--- config.mk ---
export PLATFORM = asap7
export DESIGN_NAME = output_port_allocator
export DESIGN_NICKNAME = d
export VERILOG_FILES = /design/src/rtl/noc_alloc_pkg.sv /design/src/rtl/rr_pick.sv /design/src/rtl/output_port_allocator.sv
export SDC_FILE = /design/constraint.sdc
export NUM_CORES = 1
export LEC_CHECK = 0
export BUFFER_PORTS_ARGS = -buffer_cell BUFx2_ASAP7_75t_R
export CORE_ASPECT_RATIO = 0.75
export CORE_MARGIN = 1
export CORE_UTILIZATION = 55
export CORNER = BC
export CTS_BUF_LIST = BUFx2_ASAP7_75t_R
export DETAILED_ROUTE_END_ITERATION = 12
export MAX_ROUTING_LAYER = M5
export PLACE_DENSITY = 0.89
export SETUP_SLACK_MARGIN = 50.0
export SYNTH_ARGS = -nofsm -noshare
export SYNTH_HDL_FRONTEND = slang
export SYNTH_SLANG_ARGS = --single-unit
--- constraint.sdc ---
# times in ps, capacitances in fF
create_clock -name clk -period 560 [get_ports clk]
set_input_delay 56 -clock clk [delete_from_list [all_inputs] [get_ports clk]]
set_output_delay 56 -clock clk [all_outputs]
set_load 5 [all_outputs]
--- src/rtl/noc_alloc_pkg.sv ---
// Shared types and constants for the router output-port allocator.
package noc_alloc_pkg;

  // Input port indices in N,S,W,E,L order.
  localparam int unsigned PORT_N = 0;
  localparam int unsigned PORT_S = 1;
  localparam int unsigned PORT_W = 2;
  localparam int unsigned PORT_E = 3;
  localparam int unsigned PORT_L = 4;

  localparam int unsigned FLIT_W = 16;
  localparam int unsigned LEN_W  = 4;
  // Crossbar select / owner index width.
  localparam int unsigned SEL_W  = 3;

  typedef enum logic [0:0] {
    IDLE = 1'b0,
    XFER = 1'b1
  } alloc_state_t;

  // Body flit count carried in the low bits of a header flit.
  function automatic logic [LEN_W-1:0] flit_len(input logic [FLIT_W-1:0] flit);
    return flit[LEN_W-1:0];
  endfunction

endpackage

--- src/rtl/rr_pick.sv ---
// Combinational round-robin picker: first eligible index at or after rr_ptr_i.
module rr_pick #(
  parameter int unsigned NUM_IN = 5,
  parameter int unsigned IDX_W  = 3
) (
  input  logic [NUM_IN-1:0] eligible_i,
  input  logic [IDX_W-1:0]  rr_ptr_i,
  output logic [IDX_W-1:0]  winner_o,
  output logic              any_o
);

  logic [IDX_W:0] idx;

  // Scan rr_ptr_i, rr_ptr_i+1, ... wrapping at NUM_IN; the first hit wins.
  always_comb begin
    winner_o = '0;
    any_o    = 1'b0;
    idx      = '0;
    for (int unsigned k = 0; k < NUM_IN; k++) begin
      idx = {1'b0, rr_ptr_i} + (IDX_W+1)'(k);
      if (idx >= (IDX_W+1)'(NUM_IN)) begin
        idx = idx - (IDX_W+1)'(NUM_IN);
      end
      if (!any_o && eligible_i[idx[IDX_W-1:0]]) begin
        any_o    = 1'b1;
        winner_o = idx[IDX_W-1:0];
      end
    end
  end

endmodule

--- src/rtl/output_port_allocator.sv ---
// Wormhole switch allocator for one router output port.
// Round-robin arbitration among inputs whose head flit targets this port; the
// winner holds the port until its whole packet (header + body) has crossed.
// Optional: define OUTPUT_PORT_ALLOCATOR_STALL_CNT_EN to add stall_cnt_o, a
// saturating count of locked cycles in which no flit moved.
module output_port_allocator #(
  parameter int unsigned NUM_IN = 5,
  parameter int unsigned FLIT_W = 16,
  parameter int unsigned LEN_W  = 4
) (
  input  logic                     clk,
  input  logic                     reset,
  input  logic [NUM_IN-1:0]        req_i,
  input  logic [NUM_IN-1:0]        empty_i,
  input  logic [NUM_IN*FLIT_W-1:0] head_flit_i,
  input  logic                     credit_i,
  output logic [NUM_IN-1:0]        read_o,
  output logic [2:0]               sel_o,
  output logic                     flit_valid_o,
  output logic                     cc_dec_o,
  output logic                     busy_o
`ifdef OUTPUT_PORT_ALLOCATOR_STALL_CNT_EN
  ,
  output logic [15:0]              stall_cnt_o
`endif
);

  import noc_alloc_pkg::*;

  localparam int unsigned REM_W = LEN_W + 1;

  alloc_state_t     state_q, state_d;
  logic [SEL_W-1:0] owner_q, owner_d;
  logic [REM_W-1:0] rem_q, rem_d;
  logic [SEL_W-1:0] rr_ptr_q, rr_ptr_d;

  logic [NUM_IN-1:0]            eligible;
  logic [SEL_W-1:0]             winner;
  logic                         any_elig;
  logic [NUM_IN-1:0][LEN_W-1:0] len_all;
  logic                         read_any;

  // Extract the length field of every head flit; upper flit bits are payload.
  for (genvar i = 0; i < NUM_IN; i++) begin : g_len
    logic unused_hi;
    assign len_all[i] = head_flit_i[i*FLIT_W +: LEN_W];
    assign unused_hi  = ^head_flit_i[i*FLIT_W+LEN_W +: FLIT_W-LEN_W];
  end

  assign eligible = req_i & ~empty_i;

  rr_pick #(
    .NUM_IN (NUM_IN),
    .IDX_W  (SEL_W)
  ) u_rr_pick (
    .eligible_i (eligible),
    .rr_ptr_i   (rr_ptr_q),
    .winner_o   (winner),
    .any_o      (any_elig)
  );

  // A flit moves only while locked, with downstream credit and owner data.
  assign read_any = (state_q == XFER) && credit_i && !empty_i[owner_q];

  // State, owner, remaining-flit count and round-robin pointer.
  always_ff @(posedge clk or negedge reset) begin
    if (!reset) begin
      state_q  <= IDLE;
      owner_q  <= '0;
      rem_q    <= '0;
      rr_ptr_q <= '0;
    end else begin
      state_q  <= state_d;
      owner_q  <= owner_d;
      rem_q    <= rem_d;
      rr_ptr_q <= rr_ptr_d;
    end
  end

  // Next state: grant in IDLE, count flits down in XFER.
  always_comb begin
    state_d  = state_q;
    owner_d  = owner_q;
    rem_d    = rem_q;
    rr_ptr_d = rr_ptr_q;
    unique case (state_q)
      IDLE: begin
        if (any_elig) begin
          state_d  = XFER;
          owner_d  = winner;
          // Header plus body flits; a zero-length header is a single flit.
          rem_d    = {1'b0, len_all[winner]} + REM_W'(1);
          rr_ptr_d = (winner == SEL_W'(NUM_IN - 1)) ? '0 : winner + SEL_W'(1);
        end
      end
      XFER: begin
        if (read_any) begin
          rem_d = rem_q - REM_W'(1);
          if (rem_q == REM_W'(1)) begin
            state_d = IDLE;
          end
        end
      end
      default: state_d = IDLE;
    endcase
  end

  // Outputs: read strobe to the owner only; select and busy come from registers.
  always_comb begin
    read_o = '0;
    if (read_any) begin
      read_o[owner_q] = 1'b1;
    end
    flit_valid_o = read_any;
    cc_dec_o     = read_any;
    sel_o        = owner_q;
    busy_o       = (state_q == XFER);
  end

`ifdef OUTPUT_PORT_ALLOCATOR_STALL_CNT_EN
  logic [15:0] stall_cnt_q, stall_cnt_d;

  // Saturating count of locked cycles that moved no flit.
  always_comb begin
    stall_cnt_d = stall_cnt_q;
    if ((state_q == XFER) && !read_any && (stall_cnt_q != 16'hFFFF)) begin
      stall_cnt_d = stall_cnt_q + 16'd1;
    end
  end

  // Stall counter register; cleared only by reset.
  always_ff @(posedge clk or negedge reset) begin
    if (!reset) begin
      stall_cnt_q <= '0;
    end else begin
      stall_cnt_q <= stall_cnt_d;
    end
  end

  assign stall_cnt_o = stall_cnt_q;
`endif

endmodule

==> results of run 1 <==
## per-layer routing
metal,track usage,vias to the layer above
M1,-,1062
M2,0.219,1423
M3,0.185,259
M4,0.0189,29
M5,0.0274,0
M6,-,0
M7,-,-
## area by class of cell
class | count | area, µm² | share of cell area
tap | 46 | 1.34 | 0.0385
sequential | 12 | 4.55 | 0.131
clock inverter | 1 | 0.0583 | 0.00167
timing repair buffer | 45 | 3.31 | 0.0950
clock buffer | 3 | 0.219 | 0.00628
tie | 12 | 0.525 | 0.0151
multi-input combinational | 205 | 23.6 | 0.676
inverter | 28 | 1.28 | 0.0368
## cell families (layout without fill, tap and decap cells)
group                     Yosys count  in the layout  share of synthesized area
AOI/OAI and AO/OA                  84             84                      0.363
xor gates and xnor gates            8              8                     0.0420
buffers and inverters              47             77                     0.0981
DFF                                12             12                      0.146
other                               1             12                    0.00140
and+or+nand+nor                   113            113                      0.349
## worst max-delay path, stage by stage (launching register included)
cell and delay [ps]:
DFFASRHQNx1 89, INVx5 28, AND2x2 30, AO221x1 27
AO221x2 28, AOI221x1 41, AND5x1 36, OR4x1 58
OR5x1 47, AO33x2 36, OA221x2 29, OR3x1 19
## metrics by stage
step	setup WS (ps)	instances	hold WS, ps	area, µm²	utilization
2_1_floorplan	186	276	39.1	31.7	-
3_3_place_gp	91.4	348	52.4	34.6	0.644
3_5_place_dp	87.0	348	53.7	34.6	0.644
4_1_cts	83.3	352	25.3	34.8	0.649
5_1_grt	68.3	352	25.1	34.8	0.649
6_report	77.1	352	25.2	34.8	0.649
## sequential cells by signal (all words and copies together), names as in the netlist
signal	flops
rr_ptr_q	3
sel_o	3
busy_o	1
rem_q	5
## final timing paths
kind / to / slack (ps) / cells past startpoint
setup / recovery: rem_q[3] / 77 / 11
hold / removal: rem_q[1] / 25 / 1
setup reg to reg: rem_q[3] / 77 / 11
hold reg to reg: rem_q[0] / 54 / 1
max in group asynchronous: rem_q[4] / 525 / 1
min in group clk: rem_q[0] / 54 / 1
## cells in the mapped netlist, drive strengths merged, types with 6 or more instances
cell       instances  area share
AOI21              8       0.030
AND2              16       0.045
OA21              12       0.039
OA31               7       0.049
OA211             11       0.041
AND3              12       0.034
OR3                8       0.022
BUF               19       0.057
NOR2              12       0.034
AND4              16       0.052
INV               28       0.041
AO21              12       0.034
AO221              6       0.028
NAND2             23       0.064
DFFASRHQN         12        0.15
OR4                8       0.026
OAI21              6       0.022
==> metrics.txt, run 1 <==
CTS Hold Buffers Added=0; TritonCTS clock tree=built; CP Data Required Time=a little under 600 ps; DRT Wirelength=687 µm; critical path arrival=510 ps; Die X=10.7 µm; Tcrit/Tclk final=0.862; Starting DRT DRC Count=103; post-CTS setup buffer count=0; port bufs=43; setup violators final=0; worst clock skew=~1.7 ps; area growth from synthesis to layout=11.6%; CTS root buffer=BUFx2; unrepaired setup endpoints after global routing=false; cts repair resizes=0; reg2reg start=rr_ptr_q[2]; die height=8.52 µm; Max-Cap Viols=0; Slew HR=0.613; Layout Nets=400; fraction of layout cells with a size suffix above 1=0.369; DR vias=2773; Max Freq=approximately 2100 MHz; Post-DRT Antenna Nets=0; Setup CP Type=flop to flop; drt first pass iters=3; GRT Residual Overflow=0; Antenna diodes=0; Startpoint Class=flop; clock buffer depth=2; outcome=finished clean; global-route wire length before repair=about 1100 µm; DR WL/cell=1.95 µm; Min-Delay Path Class=input pin to async pin; Worst Path Max Fanout=17; routed length on M3=324 µm; min Tclk post-route=483 ps; Mapped Area=31.2 µm²; Final Max Tran Viols=0; filler instances=301; htree depth=1; synthesized instance count=between 200 and 300; top_reg_cell synth=DFFASRHQNx1; Vias/cell=7.88; ys async rst share=1.00; full die area=91.2 µm²; post-route M2 wirelength=236 µm; GRT Overall Usage=0.121; final hold vios=0; Inserted Clock Buffers=3; Mean Syn Cell Area=about 0.12 µm²; core footprint=53.7 µm²; CP startpoint=rr_ptr_q[2]; Clk pin slew, worst setup/hold paths=~17 ps; DR WL M4=~100 µm; Ys Warns=1; Ports=104; sequential share of the synthesized area=0.146; synthesized flop and latch total=12; vias in the first global route=2468; Remaining DRCs=0; CP endpoint kind=flop; initial core utilization=0.582; Distinct cells, synth=42; CTS sink count=12; Worst-Skew Late Latency=around 31 ps; largest net degree at the start of global routing=18; Post-Route Setup TNS=0 ps; row count=23; DR top layer=M5; DPL Wire Length=around 560 µm; Worst Tran Pin Value=124 ps; commonest non-fill, non-tap cell in the layout=BUFx2; GPL Wtd Cong=0.580; most frequent cells in the layout=BUFx2 (46), INVx1 (27), NAND2x1 (23)
Power of run 1 is left out: the tool's default activity adds up to more than one toggle a clock period on the data nets, which glitch-free logic cannot reach.
==> run 2: changes to the inputs <==
ABC_AREA = 1   (was not set)
==> run 2 against run 1 <==
Effect of this change: via count decreased by 13%; clock skew increased by 0.39 ps; design area increased by 1.4%; flip-flop and latch count unchanged; sequential share of layout area decreased by 0.18 points; first-iteration DRC count decreased by 70%; maximum frequency increased by 16%; global-route usage decreased by 0.94 points; critical path type unchanged.
==> metrics.txt, run 2 <==
outcome=finished clean; post-CTS setup buffer count=0 (unchanged); top-count cell post-synth=INVx1; Worst Tran Pin Value=88.6 ps (-35.3 ps); DRT Wirelength=601 µm (-13%); Distinct cells, synth=29 (-31%); top_reg_cell synth=DFFASRHQNx1; Area contributors post-synth=DFFASRHQNx1 (15%), AOI21x1 (11%), OAI21x1 (9.1%); drt first pass iters=3 (unchanged); Post-DRT Antenna Nets=0 (unchanged); setup violators final=0 (unchanged); critical path arrival=433 ps (-77 ps); post-synth top area cell=DFFASRHQNx1; port bufs=43 (unchanged); CP Data Required Time=578 ps (-9 ps); Final Max Tran Viols=0 (unchanged); GRT Overall Usage=0.112 (-0.00939); area growth from synthesis to layout=15.4%; TritonCTS clock tree=built; Mean Syn Cell Area=0.109 µm² (-7.5%); Slew HR=0.723 (+0.110); Remaining DRCs=0 (unchanged); Inserted Clock Buffers=3 (unchanged); DPL Wire Length=523 µm (-6.0%); clock buffer depth=2 (unchanged); reg2reg start=rr_ptr_q[1]; die height=8.46 µm (-0.74%); Biggest register=rem_q; Min-Delay Path Class=input pin to async pin; Worst Path Max Fanout=11 (-6); synthesized instance count=281 (+6.0%); most frequent cells in the layout=BUFx2 (46), INVx1 (44), NAND2x1 (31), NOR2x1 (31), AOI21x1 (28); Die X=10.6 µm (-0.79%); Layout Nets=428 (+7.0%); ys async rst share=1.00 (unchanged); initial core utilization=0.574 (-0.00756); full die area=89.8 µm² (-1.5%); Worst path max stage delay=79 ps (-10 ps); Post-synth top cells=INVx1 (44), NAND2x1 (31), NOR2x1 (31); GPL Wtd Cong=0.612 (+5.6%); Setup CP Type=flop to flop; max reg flops=5 (unchanged); min Tclk post-route=416 ps (-67.4 ps); Starting DRT DRC Count=31 (-70%); Tcrit/Tclk final=0.742 (-0.120); Post-Route Setup TNS=0 ps (unchanged); Worst path top cell family by delay=simple AND/OR/NAND/NOR gates; core footprint=53.3 µm² (-0.62%); global-route wire length before repair=1000 µm (-9.5%); filler instances=291 (-3.3%); sequence of cells on the critical path=NOR2x2, NAND2x2, NAND2x1, AOI21x1, NOR3x2, INVx2, NOR2x2, NAND3x1, NOR2x1, NOR2x2, NAND2x2, NAND2x1, AOI21x1, INVx1, AOI21x1, NAND2x1, NAND2x1, AO21x1, AOI21x1; CTS sink count=12 (unchanged); Max-Cap Viols=0 (unchanged); worst clock skew=2.12 ps (+0.393 ps); CP endpoint kind=flop; vias in the first global route=2232 (-9.6%); Worst path slowest cell=DFFASRHQNx1; final hold vios=0 (unchanged); Startpoint Class=flop; cts repair resizes=0 (unchanged); worst-case reg-to-reg path depth=19 (+8); largest net degree at the start of global routing=13 (-5); Ports=104 (unchanged); worst reg2reg path endpoint=rem_q[1]; CTS Hold Buffers Added=0 (unchanged); WP depth=19 (+8); sequential share of the synthesized area=0.149 (+0.00285); CTS root buffer=BUFx2; unrepaired setup endpoints after global routing=false; Antenna diodes=0 (unchanged); fraction of layout cells with a size suffix above 1=0.272 (-0.0968); crit path buf inv count=2 (+1); Worst-Skew Late Latency=31 ps (about the same); flop2flop setup slack=144 ps (+67 ps); share of the synthesized area in the top cell type=0.149 (+0.00285); htree depth=1 (unchanged); row count=23 (unchanged); Max Freq=2410 MHz (+16%); synthesized flop and latch total=12 (unchanged); Ys Warns=1 (unchanged); Clk pin slew, worst setup/hold paths=17 ps (about the same); commonest non-fill, non-tap cell in the layout=BUFx2; GRT Residual Overflow=0 (unchanged); DR vias=2407 (-13%); Vias/cell=6.33 (-20%); Mapped Area=30.6 µm² (-1.9%); DR WL/cell=1.58 µm (-19%)
run 2: changes by cell type after synthesis, sizes merged, moves of 14 or more:
cell / before / now
OAI21: 6 / 24
BUF: 19 / 5
INV: 28 / 50
NOR2: 12 / 39
AOI21: 8 / 28
AND4: 16 / 2
run 2: layout make-up:
class	count	area, µm²	area share
clock buffers	3	0.219	0.00619
flip-flops and latches	12	4.55	0.129
tie cells	12	0.525	0.0149
inverters	50	2.29	0.0648
repair buffers	43	3.13	0.0887
clock inverters	1	0.0583	0.00165
multi-input cells	213	23.2	0.657
well taps	46	1.34	0.0380
run 2: layer usage:
layer | wire length [µm] | global-route usage | vias to the layer above
M4 | 82 | 0.0215 | 9
M7 | 0 | - | -
M3 | 255 | 0.157 | 137
M6 | 0 | - | 0
M5 | 5 | 0.00493 | 0
M2 | 258 | 0.230 | 1259
M1 | - | - | 1002
run 2: through the flow:
step | setup slack [ps] | util | hold WS (ps) | instances | cell area, µm²
2_1_floorplan | 194 | - | 39.1 | 292 | 31.1
3_3_place_gp | 153 | 0.658 | 46.2 | 376 | 35.1
3_5_place_dp | 148 | 0.658 | 47.6 | 376 | 35.1
4_1_cts | 145 | 0.663 | 25.2 | 380 | 35.3
5_1_grt | 128 | 0.663 | 24.8 | 380 | 35.3
6_report | 144 | 0.663 | 24.2 | 380 | 35.3
run 2: cell families after synthesis:
family	Yosys count	share of synthesized area
buffers and inverters	55	0.0914
flip-flops	12	0.149
AO/OA/AOI/OAI	82	0.293
XOR/XNOR	6	0.0319
other	1	0.00143
AND/OR/NAND/NOR	125	0.433
run 2: worst max-delay path by stage:
stage | endpoint | slack [ps] | startpoint
final | rem_q[1] | 144 | rr_ptr_q[1]
after global routing | rem_q[1] | 128 | rr_ptr_q[1]
after CTS | rem_q[1] | 145 | rr_ptr_q[1]
after detailed placement | rem_q[1] | 148 | rr_ptr_q[1]
after global placement | rem_q[1] | 153 | rr_ptr_q[1]
after floorplan | rem_q[1] | 194 | rr_ptr_q[2]
run 2: worst register-to-register path, delay by kind of cell, from the launching register on:
kind | cells | stage delay [ps]
AND/OR/NAND/NOR | 12 | 226
buffers and inverters | 2 | 29
flip-flops | 1 | 79
AO/OA/AOI/OAI | 5 | 69
Power of run 2 is left out for the same reason.
==> run 3: changes to the inputs <==
CORE_UTILIZATION = 46   (was 55)
PLACE_DENSITY = 0.79   (was 0.89)
clock period = 380 ps   (was 560 ps; I/O delays follow)
==> run 3 against run 2 <==
Effect of this change: cell count up 17%; via count up 12%; flip-flop and latch count unchanged; count of clock-buffer cells in the layout unchanged; global-route usage down 0.47 points; clock skew down 0.13 ps; largest cell class unchanged; non-clock buffer count up 59; first-iteration DRC count up 6.5%; maximum frequency up 16%; worst hold slack worse by 17 ps.
==> metrics.txt, run 3 (synthesized netlist as in run 2, its figures left out) <==
Vias/cell=6.09 (-3.8%); die height=9.07 µm (+7.1%); DPL Wire Length=549 µm (+5.1%); GRT Overall Usage=0.107 (-0.00471); vias in the first global route=2503 (+12%); Biggest register=rem_q; Ports=104 (unchanged); reg2reg start=rr_ptr_q[0]; CTS root buffer=BUFx2; Setup CP Type=flop to flop; Cell Count, Final, Fillers Out=443 (+17%); setup violators final=0 (unchanged); Antenna diodes=0 (unchanged); Remaining DRCs=0 (unchanged); unrepaired setup endpoints after global routing=true; Slew HR=0.805 (+0.0820); Min-Delay Path Class=input pin to async pin; most frequent cells in the layout=BUFx2 (46), BUFx3 (46), INVx1 (40); Post-Route Setup TNS=0 ps (unchanged); GRT Residual Overflow=0 (unchanged); Worst Tran Pin Value=62.4 ps (-26.3 ps); area growth from synthesis to layout=38.1%; DR WL/cell=1.58 µm (about the same); DR vias=2699 (+12%); port bufs=43 (unchanged); Tcrit/Tclk final=0.946 (+0.204); Layout Nets=487 (+14%); initial core utilization=0.486 (-0.0887); final hold vios=0 (unchanged); CP Data Required Time=398 ps (-180 ps); Inserted Clock Buffers=3 (unchanged); Worst-Skew Late Latency=31 ps (about the same); critical path arrival=377 ps (-56 ps); worst reg2reg path endpoint=rem_q[1]; worst clock skew=1.99 ps (-0.131 ps); Clk pin slew, worst setup/hold paths=17 ps (about the same); row count=25 (+8.7%); Util after Layout=0.671 (+0.00768); largest net degree at the start of global routing=13 (unchanged); TritonCTS clock tree=built; clock buffer depth=2 (unchanged); GPL Wtd Cong=0.610 (-0.28%); Final Max Tran Viols=0 (unchanged); global-route wire length before repair=1130 µm (+13%); flop2flop setup slack=20 ps (-124 ps); core footprint=63.1 µm² (+18%); Max-Cap Viols=0 (unchanged); Post-DRT Antenna Nets=0 (unchanged); min Tclk post-route=360 ps (-56.1 ps); placed cells=395 (+5.1%); Die X=11.4 µm (+7.6%); fraction of layout cells with a size suffix above 1=0.417 (+0.145); outcome=finished clean; full die area=104 µm² (+15%); htree depth=1 (unchanged); Max Freq=2780 MHz (+16%); Worst Path Max Fanout=6 (-5); CTS sink count=12 (unchanged); Starting DRT DRC Count=33 (+6.5%); Startpoint Class=flop; CP endpoint kind=flop; CTS Hold Buffers Added=0 (unchanged); max reg flops=5 (unchanged); drt first pass iters=4 (+1); worst-case reg-to-reg path depth=19 (unchanged); DRT Wirelength=701 µm (+17%)
==> run 3: worst max-delay path by stage <==
stage,start,depth (start not counted),end,slack [ps]
after global placement,rr_ptr_q[1],19,rem_q[1],9
after CTS,rr_ptr_q[0],19,rem_q[3],26
after global routing,rr_ptr_q[0],19,rem_q[1],8
final,rr_ptr_q[0],19,rem_q[1],20
after detailed placement,rr_ptr_q[0],18,rem_q[1],5
after floorplan,rr_ptr_q[2],19,rem_q[3],16
==> run 3: final cells by class <==
type / count / area (µm²)
tie: 12 / 0.525
multi-input combinational: 213 / 24.1
fill: 328 / 20.8
tap: 50 / 1.46
clock inverter: 1 / 0.0583
clock buffer: 3 / 0.219
timing repair buffer: 102 / 9.05
sequential: 12 / 4.55
inverter: 50 / 2.36
==> run 3: through the flow <==
step | hold slack, ps | cell area [µm²] | setup WS (ps)
final | 6.87 | 42.3 | 20.5
after global routing | 7.03 | 42.3 | 8.27
after detailed placement | 42.6 | 36.8 | 4.72
after global placement | 42.7 | 36.8 | 9.12
after floorplan | 21.1 | 31.3 | 16.1
after CTS | 7.39 | 41.1 | 25.6
==> run 3: layer usage <==
layer | wire length, µm | up-vias | track usage
M1 | - | 1117 | -
M2 | 306 | 1424 | 0.217
M3 | 316 | 148 | 0.156
M4 | 70 | 10 | 0.0163
M5 | 9 | 0 | 0.00634
M6 | 0 | 0 | -
M7 | 0 | - | -
==> run 3: timing repair <==
action,CTS,global route
resized for setup,14,5
pin swaps,27,25
endpoints found under the setup margin,6,7
setup buffers,33,11
==> run 3: critical path: stages, from the launching register on <==
cell and delay, ps:
DFFASRHQNx1 44, BUFx6f 17, XNOR2x2 33, BUFx3 18
NOR2x2 9, NAND2x1 7, AO21x1 17, AOI21x1 19
INVx3 15, NAND3x2 23, NOR3x1 19, AOI21x1 21
BUFx3 19, AOI21x1 9, INVx1 9, AOI21x1 11
NAND2x1 16, NAND2x1 8, AO21x1 20, AOI21x1 9
Power of run 3 is left out for the same reason.
